File: config.mk
export PLATFORM = asap7
export DESIGN_NAME = icache_responder
export DESIGN_NICKNAME = d
export VERILOG_FILES = /design/src/rtl/icache_pkg.sv /design/src/rtl/icache_line_store.sv /design/src/rtl/icache_responder.sv
export SDC_FILE = /design/constraint.sdc
export NUM_CORES = 2
export LEC_CHECK = 0
export ABC_AREA = 1
export BUFFER_PORTS_ARGS = -buffer_cell BUFx3_ASAP7_75t_R
export CAP_MARGIN = 40
export CORE_MARGIN = 0.5
export CORE_UTILIZATION = 61
export CORNER = BC
export CTS_CLUSTER_DIAMETER = 40
export DETAILED_ROUTE_END_ITERATION = 10
export GPL_TIMING_DRIVEN = 0
export PLACE_DENSITY = 0.88
export SETUP_SLACK_MARGIN = 15.0
export SYNTH_ARGS = -nofsm -noshare
export SYNTH_HDL_FRONTEND = slang
export SYNTH_SLANG_ARGS = --single-unit
File: constraint.sdc
# times in ps, capacitances in fF
create_clock -name clk -period 825 [get_ports clk]
set_input_delay 82.5 -clock clk [delete_from_list [all_inputs] [get_ports clk]]
set_output_delay 82.5 -clock clk [all_outputs]
set_load 1 [all_outputs]
File: src/rtl/icache_pkg.sv
// Shared types and address-split helpers for the instruction-side responder.
package icache_pkg;

  typedef enum logic [1:0] {IDLE, MREQ, MWAIT, RESP} state_e;

  localparam logic [31:0] NOP = 32'h0000_0013;

  function automatic int off_w(input int words);
    return $clog2(words) + 2;
  endfunction

  function automatic int idx_w(input int lines);
    return $clog2(lines);
  endfunction

  function automatic int tag_w(input int addr_w, input int lines, input int words);
    return addr_w - idx_w(lines) - off_w(words);
  endfunction

endpackage

File: src/rtl/icache_line_store.sv
// Direct-mapped line storage: word array with registered read, tag array and
// per-line valid bits that can be cleared in one cycle.
module icache_line_store
  import icache_pkg::*;
#(
  parameter int LINES = 16,
  parameter int WORDS = 4,
  parameter int TAG_W = 24,
  parameter int IDX_W = $clog2(LINES),
  parameter int WRD_W = $clog2(WORDS)
) (
  input  logic             clk,
  input  logic             rst,
  input  logic [IDX_W-1:0] lk_index,
  output logic             lk_valid,
  output logic [TAG_W-1:0] lk_tag,
  input  logic             rd_en,
  input  logic [IDX_W-1:0] rd_index,
  input  logic [WRD_W-1:0] rd_word,
  output logic [31:0]      rd_data,
  input  logic             wr_en,
  input  logic [IDX_W-1:0] wr_index,
  input  logic [WRD_W-1:0] wr_word,
  input  logic [31:0]      wr_data,
  input  logic             tag_wr_en,
  input  logic [TAG_W-1:0] tag_wr,
  input  logic             clr_all
);

  logic [31:0]      data_mem [LINES*WORDS];
  logic [TAG_W-1:0] tag_mem  [LINES];
  logic [LINES-1:0] valid;

  assign lk_valid = valid[lk_index];
  assign lk_tag   = tag_mem[lk_index];

  always_ff @(posedge clk) begin
    if (wr_en)     data_mem[{wr_index, wr_word}] <= wr_data;
    if (tag_wr_en) tag_mem[wr_index] <= tag_wr;
    if (rd_en)     rd_data <= data_mem[{rd_index, rd_word}];
  end

  always_ff @(posedge clk or negedge rst) begin
    if (!rst)           valid <= '0;
    else if (clr_all)   valid <= '0;
    else if (tag_wr_en) valid[wr_index] <= 1'b1;
  end

endmodule

File: src/rtl/icache_responder.sv
// Read-only direct-mapped instruction responder: one-cycle hits, line refill
// over a request/beat handshake on misses, flush and fence.i handling.
module icache_responder
  import icache_pkg::*;
#(
  parameter int ADDR_W = 32,
  parameter int LINES  = 16,
  parameter int WORDS  = 4
) (
  input  logic              clk,
  input  logic              rst,
  input  logic              req_valid,
  input  logic [ADDR_W-1:0] req_addr,
  output logic              req_ready,
  input  logic              flush,
  input  logic              inval,
  output logic              resp_valid,
  output logic [31:0]       resp_instr,
  output logic [ADDR_W-1:0] resp_addr,
  output logic              resp_err,
  output logic              mem_req_valid,
  output logic [ADDR_W-1:0] mem_req_addr,
  input  logic              mem_req_ready,
  input  logic              mem_resp_valid,
  input  logic [31:0]       mem_resp_data
);

  localparam int IDX_W = idx_w(LINES);
  localparam int WRD_W = $clog2(WORDS);
  localparam int OFF_W = off_w(WORDS);
  localparam int TAG_W = tag_w(ADDR_W, LINES, WORDS);
  localparam logic [WRD_W-1:0] LAST_BEAT = WRD_W'(WORDS - 1);

  state_e            state;
  logic [ADDR_W-1:0] pend_addr;
  logic [WRD_W-1:0]  beat_cnt;
  logic              flushed;
  logic              inval_pend;
  logic              resp_valid_p1;
  logic              use_rd_p1;

  logic             lk_valid, rd_en, wr_en, tag_wr_en, clr_all;
  logic [TAG_W-1:0] lk_tag;
  logic [IDX_W-1:0] rd_index;
  logic [WRD_W-1:0] rd_word;
  logic [31:0]      rd_data;

  logic [IDX_W-1:0] req_idx, pend_idx;
  logic [WRD_W-1:0] req_word, pend_word;
  logic [TAG_W-1:0] req_tag, pend_tag;
  logic             accept, misaligned, hit;

  assign req_idx   = req_addr[OFF_W +: IDX_W];
  assign req_word  = req_addr[2 +: WRD_W];
  assign req_tag   = req_addr[ADDR_W-1 -: TAG_W];
  assign pend_idx  = pend_addr[OFF_W +: IDX_W];
  assign pend_word = pend_addr[2 +: WRD_W];
  assign pend_tag  = pend_addr[ADDR_W-1 -: TAG_W];

  assign accept     = req_valid && req_ready && (state == IDLE);
  assign misaligned = (req_addr[1:0] != 2'b00);
  // A same-cycle inval clears the array first, so the lookup must miss.
  assign hit        = lk_valid && (lk_tag == req_tag) && !inval;

  assign wr_en     = (state == MWAIT) && mem_resp_valid;
  assign tag_wr_en = wr_en && (beat_cnt == LAST_BEAT);
  assign clr_all   = ((state == IDLE) && inval) ||
                     ((state == RESP) && (inval_pend || inval));

  always_comb begin
    rd_en    = 1'b0;
    rd_index = req_idx;
    rd_word  = req_word;
    if (accept && !misaligned && hit) rd_en = 1'b1;
    if (state == RESP) begin
      rd_en    = 1'b1;
      rd_index = pend_idx;
      rd_word  = pend_word;
    end
  end

  icache_line_store #(
    .LINES(LINES), .WORDS(WORDS), .TAG_W(TAG_W), .IDX_W(IDX_W), .WRD_W(WRD_W)
  ) u_store (
    .clk(clk), .rst(rst),
    .lk_index(req_idx), .lk_valid(lk_valid), .lk_tag(lk_tag),
    .rd_en(rd_en), .rd_index(rd_index), .rd_word(rd_word), .rd_data(rd_data),
    .wr_en(wr_en), .wr_index(pend_idx), .wr_word(beat_cnt), .wr_data(mem_resp_data),
    .tag_wr_en(tag_wr_en), .tag_wr(pend_tag), .clr_all(clr_all)
  );

  always_ff @(posedge clk) begin
    if (accept) pend_addr <= req_addr;
  end

  always_ff @(posedge clk or negedge rst) begin
    if (!rst) begin
      state         <= IDLE;
      req_ready     <= 1'b0;
      resp_valid_p1 <= 1'b0;
      use_rd_p1     <= 1'b0;
      resp_addr     <= '0;
      resp_err      <= 1'b0;
      mem_req_valid <= 1'b0;
      mem_req_addr  <= '0;
      beat_cnt      <= '0;
      flushed       <= 1'b0;
      inval_pend    <= 1'b0;
    end else begin
      resp_valid_p1 <= 1'b0;
      if (state != IDLE && flush) flushed    <= 1'b1;
      if (state != IDLE && inval) inval_pend <= 1'b1;
      case (state)
        IDLE: begin
          req_ready  <= 1'b1;
          inval_pend <= 1'b0;
          if (accept) begin
            flushed <= 1'b0;
            if (misaligned || hit) begin
              resp_valid_p1 <= 1'b1;
              resp_err      <= misaligned;
              use_rd_p1     <= !misaligned;
              resp_addr     <= req_addr;
            end else begin
              mem_req_valid <= 1'b1;
              mem_req_addr  <= {req_addr[ADDR_W-1:OFF_W], {OFF_W{1'b0}}};
              req_ready     <= 1'b0;
              state         <= MREQ;
            end
          end
        end
        MREQ: begin
          if (mem_req_ready) begin
            mem_req_valid <= 1'b0;
            beat_cnt      <= '0;
            state         <= MWAIT;
          end
        end
        MWAIT: begin
          if (mem_resp_valid) begin
            beat_cnt <= beat_cnt + WRD_W'(1);
            if (beat_cnt == LAST_BEAT) state <= RESP;
          end
        end
        RESP: begin
          if (!(flushed || flush)) begin
            resp_valid_p1 <= 1'b1;
            resp_err      <= 1'b0;
            use_rd_p1     <= 1'b1;
            resp_addr     <= pend_addr;
          end
          flushed    <= 1'b0;
          inval_pend <= 1'b0;
          req_ready  <= 1'b1;
          state      <= IDLE;
        end
        default: state <= IDLE;
      endcase
    end
  end

  // Response stage: a redirect in the response cycle squashes the older answer.
  assign resp_valid = resp_valid_p1 && !flush;
  assign resp_instr = use_rd_p1 ? rd_data : NOP;

endmodule

Yosys cells after proc, flatten, opt, wreduce, memory -nomap -nowiden:

Memories as Yosys holds them, arrays and structs flattened. A register that Yosys moved wholly into a read port is not among the register bits.
Index checks and enable logic that the tools add are counted.

* word-level logic and storage cells: 119
* bits of input ports: 71
* memories kept: 2
* RAM bits: 2432
* flip-flop bits (word level): 119
* output and inout bits: 100

Memories
* u_store.data_mem: depth 64, bits a word 32, rd ports 1, clocked after Yosys merged registers in 1, write ports 1, RTL line icache_line_store.sv:30 `logic [31:0] data_mem [LINES*WORDS];`
* u_store.tag_mem: depth 16, bits a word 24, rd ports 1, clocked after Yosys merged registers in 0, write ports 1, RTL line icache_line_store.sv:31 `logic [TAG_W-1:0] tag_mem [LINES];`

* reductions and logical operators: 35
* muxes and demuxes: 51
* bitwise gates (word level): 2
* add/subtract/negate cells: 1
* eq/ne operators: 12
* magnitude comparators: 3

Operators with widths (count)
* $mux 32: 4
* $pmux 32 s2: 1
* $mux 16: 2
* $mux 1: 25
* $eq 24x24->1: 1
* $mux 2: 8
* $or 16x16->16: 1
* $logic_and 1x1->1: 14
* $reduce_bool 2->1: 7
* $pmux 1 s2: 6
* $lt 4x5->1 const B: 2
* $ne 2x2->1 const B: 5
* $pmux 2 s4: 1
* $reduce_and 4->1: 2
* $eq 2x2->1 const B: 3
* $reduce_and 3->1: 2
* $reduce_and 5->1: 1
* $bmux 1 s4: 1
* $demux 1 s4: 1
* $ge 4x1->1 const B: 1
* $logic_or 1x1->1: 4
* $mux 4: 1
* $ne 2x1->1 const B: 2
* $pmux 2 s2: 1
* 6 further kinds: 8

Logic depth before layout (Yosys ltp):

* depth in word-level cells: 8
* depth in mapped cells: 21
* gate-level depth less buffers: 17

Hierarchy:

From an unflattened synthesis, not the netlist that was laid out.

* cells, all modules: 14653
* area, all modules: 1828.536 um^2

By module, submodules not included
* icache_line_store: cells each 13863, instances 1, area an instance 1732.177 um^2
* icache_responder: cells each 790, instances 1, area an instance 96.359 um^2

Worst setup path before layout:

Ideal clock, no wire load.

* path type: input-to-reg
* from: in req_addr[5]
* to: reg u_store.rd_data[10], read port of u_store.data_mem
* required time: 809.6 ps
* path buffers: 5
* data arrival time: 346.5 ps
* path slack: 463.1 ps
* stages on the path: 19
* setup time: 15.4 ps
* cell sequence: BUFx3 > INVx3 > BUFx6f > BUFx3 > NAND2x1 > AOI21x1 > INVx1 > AOI21x1 > NAND2x1 > NAND3x1 > NAND2x1 > NAND3x1 > NOR3x1 > AND3x1 > BUFx4f > NOR2x1 > BUFx6f > NAND2x1 > NAND2x1

* word-level cells in the longest chain between the ends: 7
* elaborated cells on any way between the ends: 10
* those cells by class: 1 x eq/ne; 5 x mux; 3 x reduce/logical; 1 x memory

Ends and longest elaborated chain
* start: declaration: RTL line icache_responder.sv:13 `input logic [ADDR_W-1:0] req_addr,`
* $mem_v2 16x24 or $bmux 1 s4 (tied branches)
* $eq 24x24->1 or $mux 1 (tied branches): RTL line icache_responder.sv:63, icache_line_store.sv:34
* $logic_and 1x1->1 (2 in a row): RTL line icache_responder.sv:63 `assign hit = lk_valid && (lk_tag == req_tag) && !inval;`
* $logic_and 1x1->1: RTL line icache_responder.sv:74 `if (accept && !misaligned && hit) rd_en = 1'b1;`
* $mux 1: RTL line icache_responder.sv:74
* $mux 1: RTL line icache_responder.sv:75 `if (state == RESP) begin`
* end: declaration: RTL line icache_line_store.sv:20 `output logic [31:0] rd_data,`

Several ways; a longest one is shown, not always the timed one. The select of a mux whose other input is x is not followed.
A chain may end at the register's enable or synchronous reset.

Worst setup path after layout:

* from: reg state[0]
* to: reg u_store.rd_data[28], read port of u_store.data_mem

* word-level cells in the longest chain between the ends: 6
* elaborated cells on any way between the ends: 9
* those cells by class: 1 x eq/ne; 4 x mux; 4 x reduce/logical

Ends and longest elaborated chain
* start: declaration: RTL line icache_responder.sv:34 `state_e state;`
* start signal: assignment: RTL line icache_responder.sv:98 `state <= IDLE;`
* start signal: assignment: RTL line icache_responder.sv:128 `state <= MREQ;`
* start signal: assignment: RTL line icache_responder.sv:136 `state <= MWAIT;`
* $logic_not 2->1: RTL line icache_responder.sv:60 `assign accept = req_valid && req_ready && (state == IDLE);`
* $logic_and 1x1->1: RTL line icache_responder.sv:60
* $logic_and 1x1->1 (2 in a row): RTL line icache_responder.sv:74
* $mux 1: RTL line icache_responder.sv:74
* $mux 1: RTL line icache_responder.sv:75

Several ways; a longest one is shown, not always the timed one.

==> impl_metrics.env <==
export IMPL_outcome="finished clean"
export IMPL_cellPowerDensity_nw_per_um2=10700
export IMPL_grtUsagem3_pct=50.1
export IMPL_power_leakage_nw=1240
export IMPL_p_int_mw=13.1
export IMPL_drtIter0Drc=4518
export IMPL_path_common_cell="NAND2x1"
export IMPL_crit_path_top_delay_cell="BUFx2"
export IMPL_vias_per_cell=9.76
export IMPL_synth_comb_area_leader="compound AO/OA/AOI/OAI gates"
export IMPL_antennaDiodeCount=0
export IMPL_clk_latency_ps=117
export IMPL_drc_errors=0
export IMPL_clock_sinks=2583
export IMPL_num_vias=155000
export IMPL_ys_flop_type="DFFHQNx1"
export IMPL_ys_seq_area_share_pct=41.1
export IMPL_routedLengthm2_um=16800
export IMPL_netlist_top_cells_count="2496 x DFFHQNx1, 2169 x AO21x1, 2029 x NAND2x1"
export IMPL_grt_total_usage_pct=28.4
export IMPL_ctsLongestPathBuffers=4
export IMPL_p_comb_share_pct=39.7
export IMPL_layout_nets=15300
export IMPL_htree_levels=4
export IMPL_synth_cells=14800
export IMPL_finalHoldViolCount=0
export IMPL_rsz0062_at_grt="no"
export IMPL_setup_viol=0
export IMPL_cap_viol_max_count=0
export IMPL_r2r_slack_ps=300
export IMPL_synth_top_cell_by_area="DFFHQNx1"
export IMPL_start_util_pct=61.4
export IMPL_fmax_ghz=1.90
export IMPL_yosysMostFrequentCell="DFFHQNx1"
export IMPL_grt_max_degree=52
export IMPL_grt_overflow_total=0
export IMPL_grt_pass1_vias=125000
export IMPL_hpwlAfterDp_um=57700
export IMPL_post_cts_resized=0
export IMPL_synth_fa_ha_area_share_pct=0
export IMPL_crit_path_start="state[0]"
export IMPL_ios=171
export IMPL_p_seq_share_pct=39.4
export IMPL_ys_seq_elements=2583
export IMPL_cts_setup_buffers=0
export IMPL_ys_async_sr_fraction_pct=3.37
export IMPL_cp_max_fo=10
export IMPL_wl_m4_um=19200
export IMPL_die_area_um2=3140
export IMPL_cts_root_buf="BUFx16f"
export IMPL_critical_path_cell_chain="BUFx3 -> NOR2x1 -> NAND2x1 -> NAND2x1 -> INVx1 -> BUFx2 -> BUFx2 -> BUFx2 -> NAND2x1 -> AOI22x1 -> OA21x2 -> NOR2x1 -> OAI21x1 -> NAND2x1 -> OAI21x1 -> NAND2x1"
export IMPL_syn_to_final_growth_pct=6.14
export IMPL_power_frac_clock_pct=20.9
export IMPL_fin_tns_setup_ps=0
export IMPL_cp_required_ps=922
export IMPL_skew_ps=18.7
export IMPL_end_kind="flip-flop"
export IMPL_tightest_slew_ps=175
export IMPL_start_kind="flip-flop"
export IMPL_core_region_area_um2=3020
export IMPL_portBuffers=153
export IMPL_cts_tree="built"
export IMPL_synth_area_top_cells="DFFHQNx1 39%, AO21x1 10%, NAND2x1 9.6%, NOR2x1 9.2%, OA21x2 7.8%"
export IMPL_relSlewSlack_pct=45.4
export IMPL_hold_buffers=58
export IMPL_globalRoutem4Util_pct=22.7
export IMPL_wl_um=77700
export IMPL_wl_m3_um=31700
export IMPL_r2r_start="state[0]"
export IMPL_p_sw_mw=7.81
export IMPL_busiest_layer="M2"
export IMPL_grt_pass1_wl_um=99600
export IMPL_drt_first_pass_iters=6
export IMPL_min_period_ps=525
export IMPL_power_share_switching_pct=37.3
export IMPL_synth_compound_area_share_pct=29.7
export IMPL_synth_xor_area_share_pct=0.0260
export IMPL_floorplan_rows=203
export IMPL_hold_path_class="in2reg"
export IMPL_instances_no_fill=15900
export IMPL_yosys_warnings=1
export IMPL_synth_cell_area_um2=1850
export IMPL_drtAntennaViolNets=0
export IMPL_synthSimpleGateAreaFrac_pct=21.2
export IMPL_crit_buf_inv=5
export IMPL_yosysUniqueCellTypes=35
export IMPL_die_y_um=56.1
export IMPL_cts_buffers=139
export IMPL_cpPeakStageDelay_ps=46
export IMPL_fp_dieW_um=56.1
export IMPL_dp_cells=15600
export IMPL_synth_top_area_share_pct=39.3
export IMPL_gp_congestion=0.836
export IMPL_setup_worst_path_class="reg2reg"
export IMPL_cts_clk_slew_worst_paths_ps=14
export IMPL_wire_per_inst_um=4.88
export IMPL_slew_violations=0
export IMPL_hold_start="req_addr[23]"
export IMPL_drive_gt1_share_pct=22.3
export IMPL_syn_area_per_cell_um2=0.125
export IMPL_ir_drop_mv=4.04
export IMPL_grt_m2_usage_pct=50.2
export IMPL_crit_family="buffers and inverters"
export IMPL_period_share_pct=63.7
export IMPL_fill_cells=14500
export IMPL_crit_arrival_ps=622
-- placed cells by master (no fill, tap or decap), drive strengths merged, types with 2 or more instances in the layout --
cell and n:
AOI21 868, AND3 277, NOR3 14, INV 1057, OA21 1413, BUF 1772, OAI21 506, AND2 119
CKINVDC 2, DFFHQN 2496, OR2 26, NAND2 2029, TIEHI 87, OAI22 24, AO21 2169, AOI22 263
AO221 60, XOR2 2, AND4 4, OR5 2, AOI211 5, OA22 31, TIELO 4, DFFASRHQN 87
NAND3 24, NOR2 1950
-- metrics by stage --
step / instance area [um^2] / setup WS, ps / power (mW) / utilization, % / hold slack [ps]
floorplan: 1850 / 463 / 14.4 / - / 38.1
global placement: 1890 / 318 / 16.2 / 62.5 / 39.9
detailed placement: 1890 / 315 / 16.3 / 62.5 / 41.4
CTS: 1960 / 332 / 20.4 / 65.1 / 0.0717
global route: 1960 / 309 / 20.9 / 65.1 / 12.8
finish: 1960 / 300 / 20.9 / 65.1 / 14.2
-- metal layers --
layer / part of all wire, % / vias to the layer above
M2: 22 / 79300
M4: 25 / 4760
M7: 0.058 / -
M5: 11 / 783
M1: - / 48900
M3: 41 / 21400
M6: 1.4 / 22
-- power by group through the flow --
stage / registers, mW / clock network (mW) / logic [mW]
floorplan: 8.26 / 0 / 6.16
global placement: 8.38 / 0 / 7.82
detailed placement: 8.39 / 0 / 7.89
CTS: 8.22 / 4.27 / 7.93
global route: 8.28 / 4.39 / 8.26
finish: 8.24 / 4.38 / 8.32
-- worst paths after layout --
| kind | end | cells after the start |
|---|---|---|
| worst min-delay path | mem_req_addr[23] | 3 |
| worst max register to register | u_store.rd_data[28] | 16 |
| max in group asynchronous | u_store.valid[2] | 5 |
| min in group asynchronous | mem_req_addr[13] | 5 |
| worst min register to register | resp_err | 1 |
| worst max-delay path | u_store.rd_data[28] | 16 |
-- area by class of cell --
type                       count  area (um^2)  area share (%)
tap                          611         17.8           0.907
buffer                      1353          102            5.20
timing repair buffer         212         17.9           0.913
inverter                    1026         45.0            2.29
sequential                  2583          761            38.7
clock inverter                33         3.43           0.174
clock buffer                 207         70.6            3.60
tie                           91         3.98           0.203
multi-input combinational   9788          943            48.0
-- sequential cells by signal (all words and copies together) (netlist names) --
signal,flops
resp_addr,32
u_store.tag_mem,384
use_rd_p1,1
resp_valid_p1,1
state,2
resp_err,1
mem_req_valid,1
u_store.valid,16
u_store.data_mem,2048
req_ready,1
pend_addr,32
inval_pend,1
mem_req_addr,28
flushed,1
beat_cnt,2
u_store.rd_data,32
-- cell families after synthesis --
group,count (synthesis)
AO/OA/AOI/OAI,5340
AND/OR/NAND/NOR,4445
flip-flops,2583
buffers and inverters,2379
XOR/XNOR,3
other,2
-- worst min-delay path, stage by stage --
cell and delay (ps):
BUFx2 11, BUFx3 18, AO21x1 18
Power figures use the tool's default switching activity.
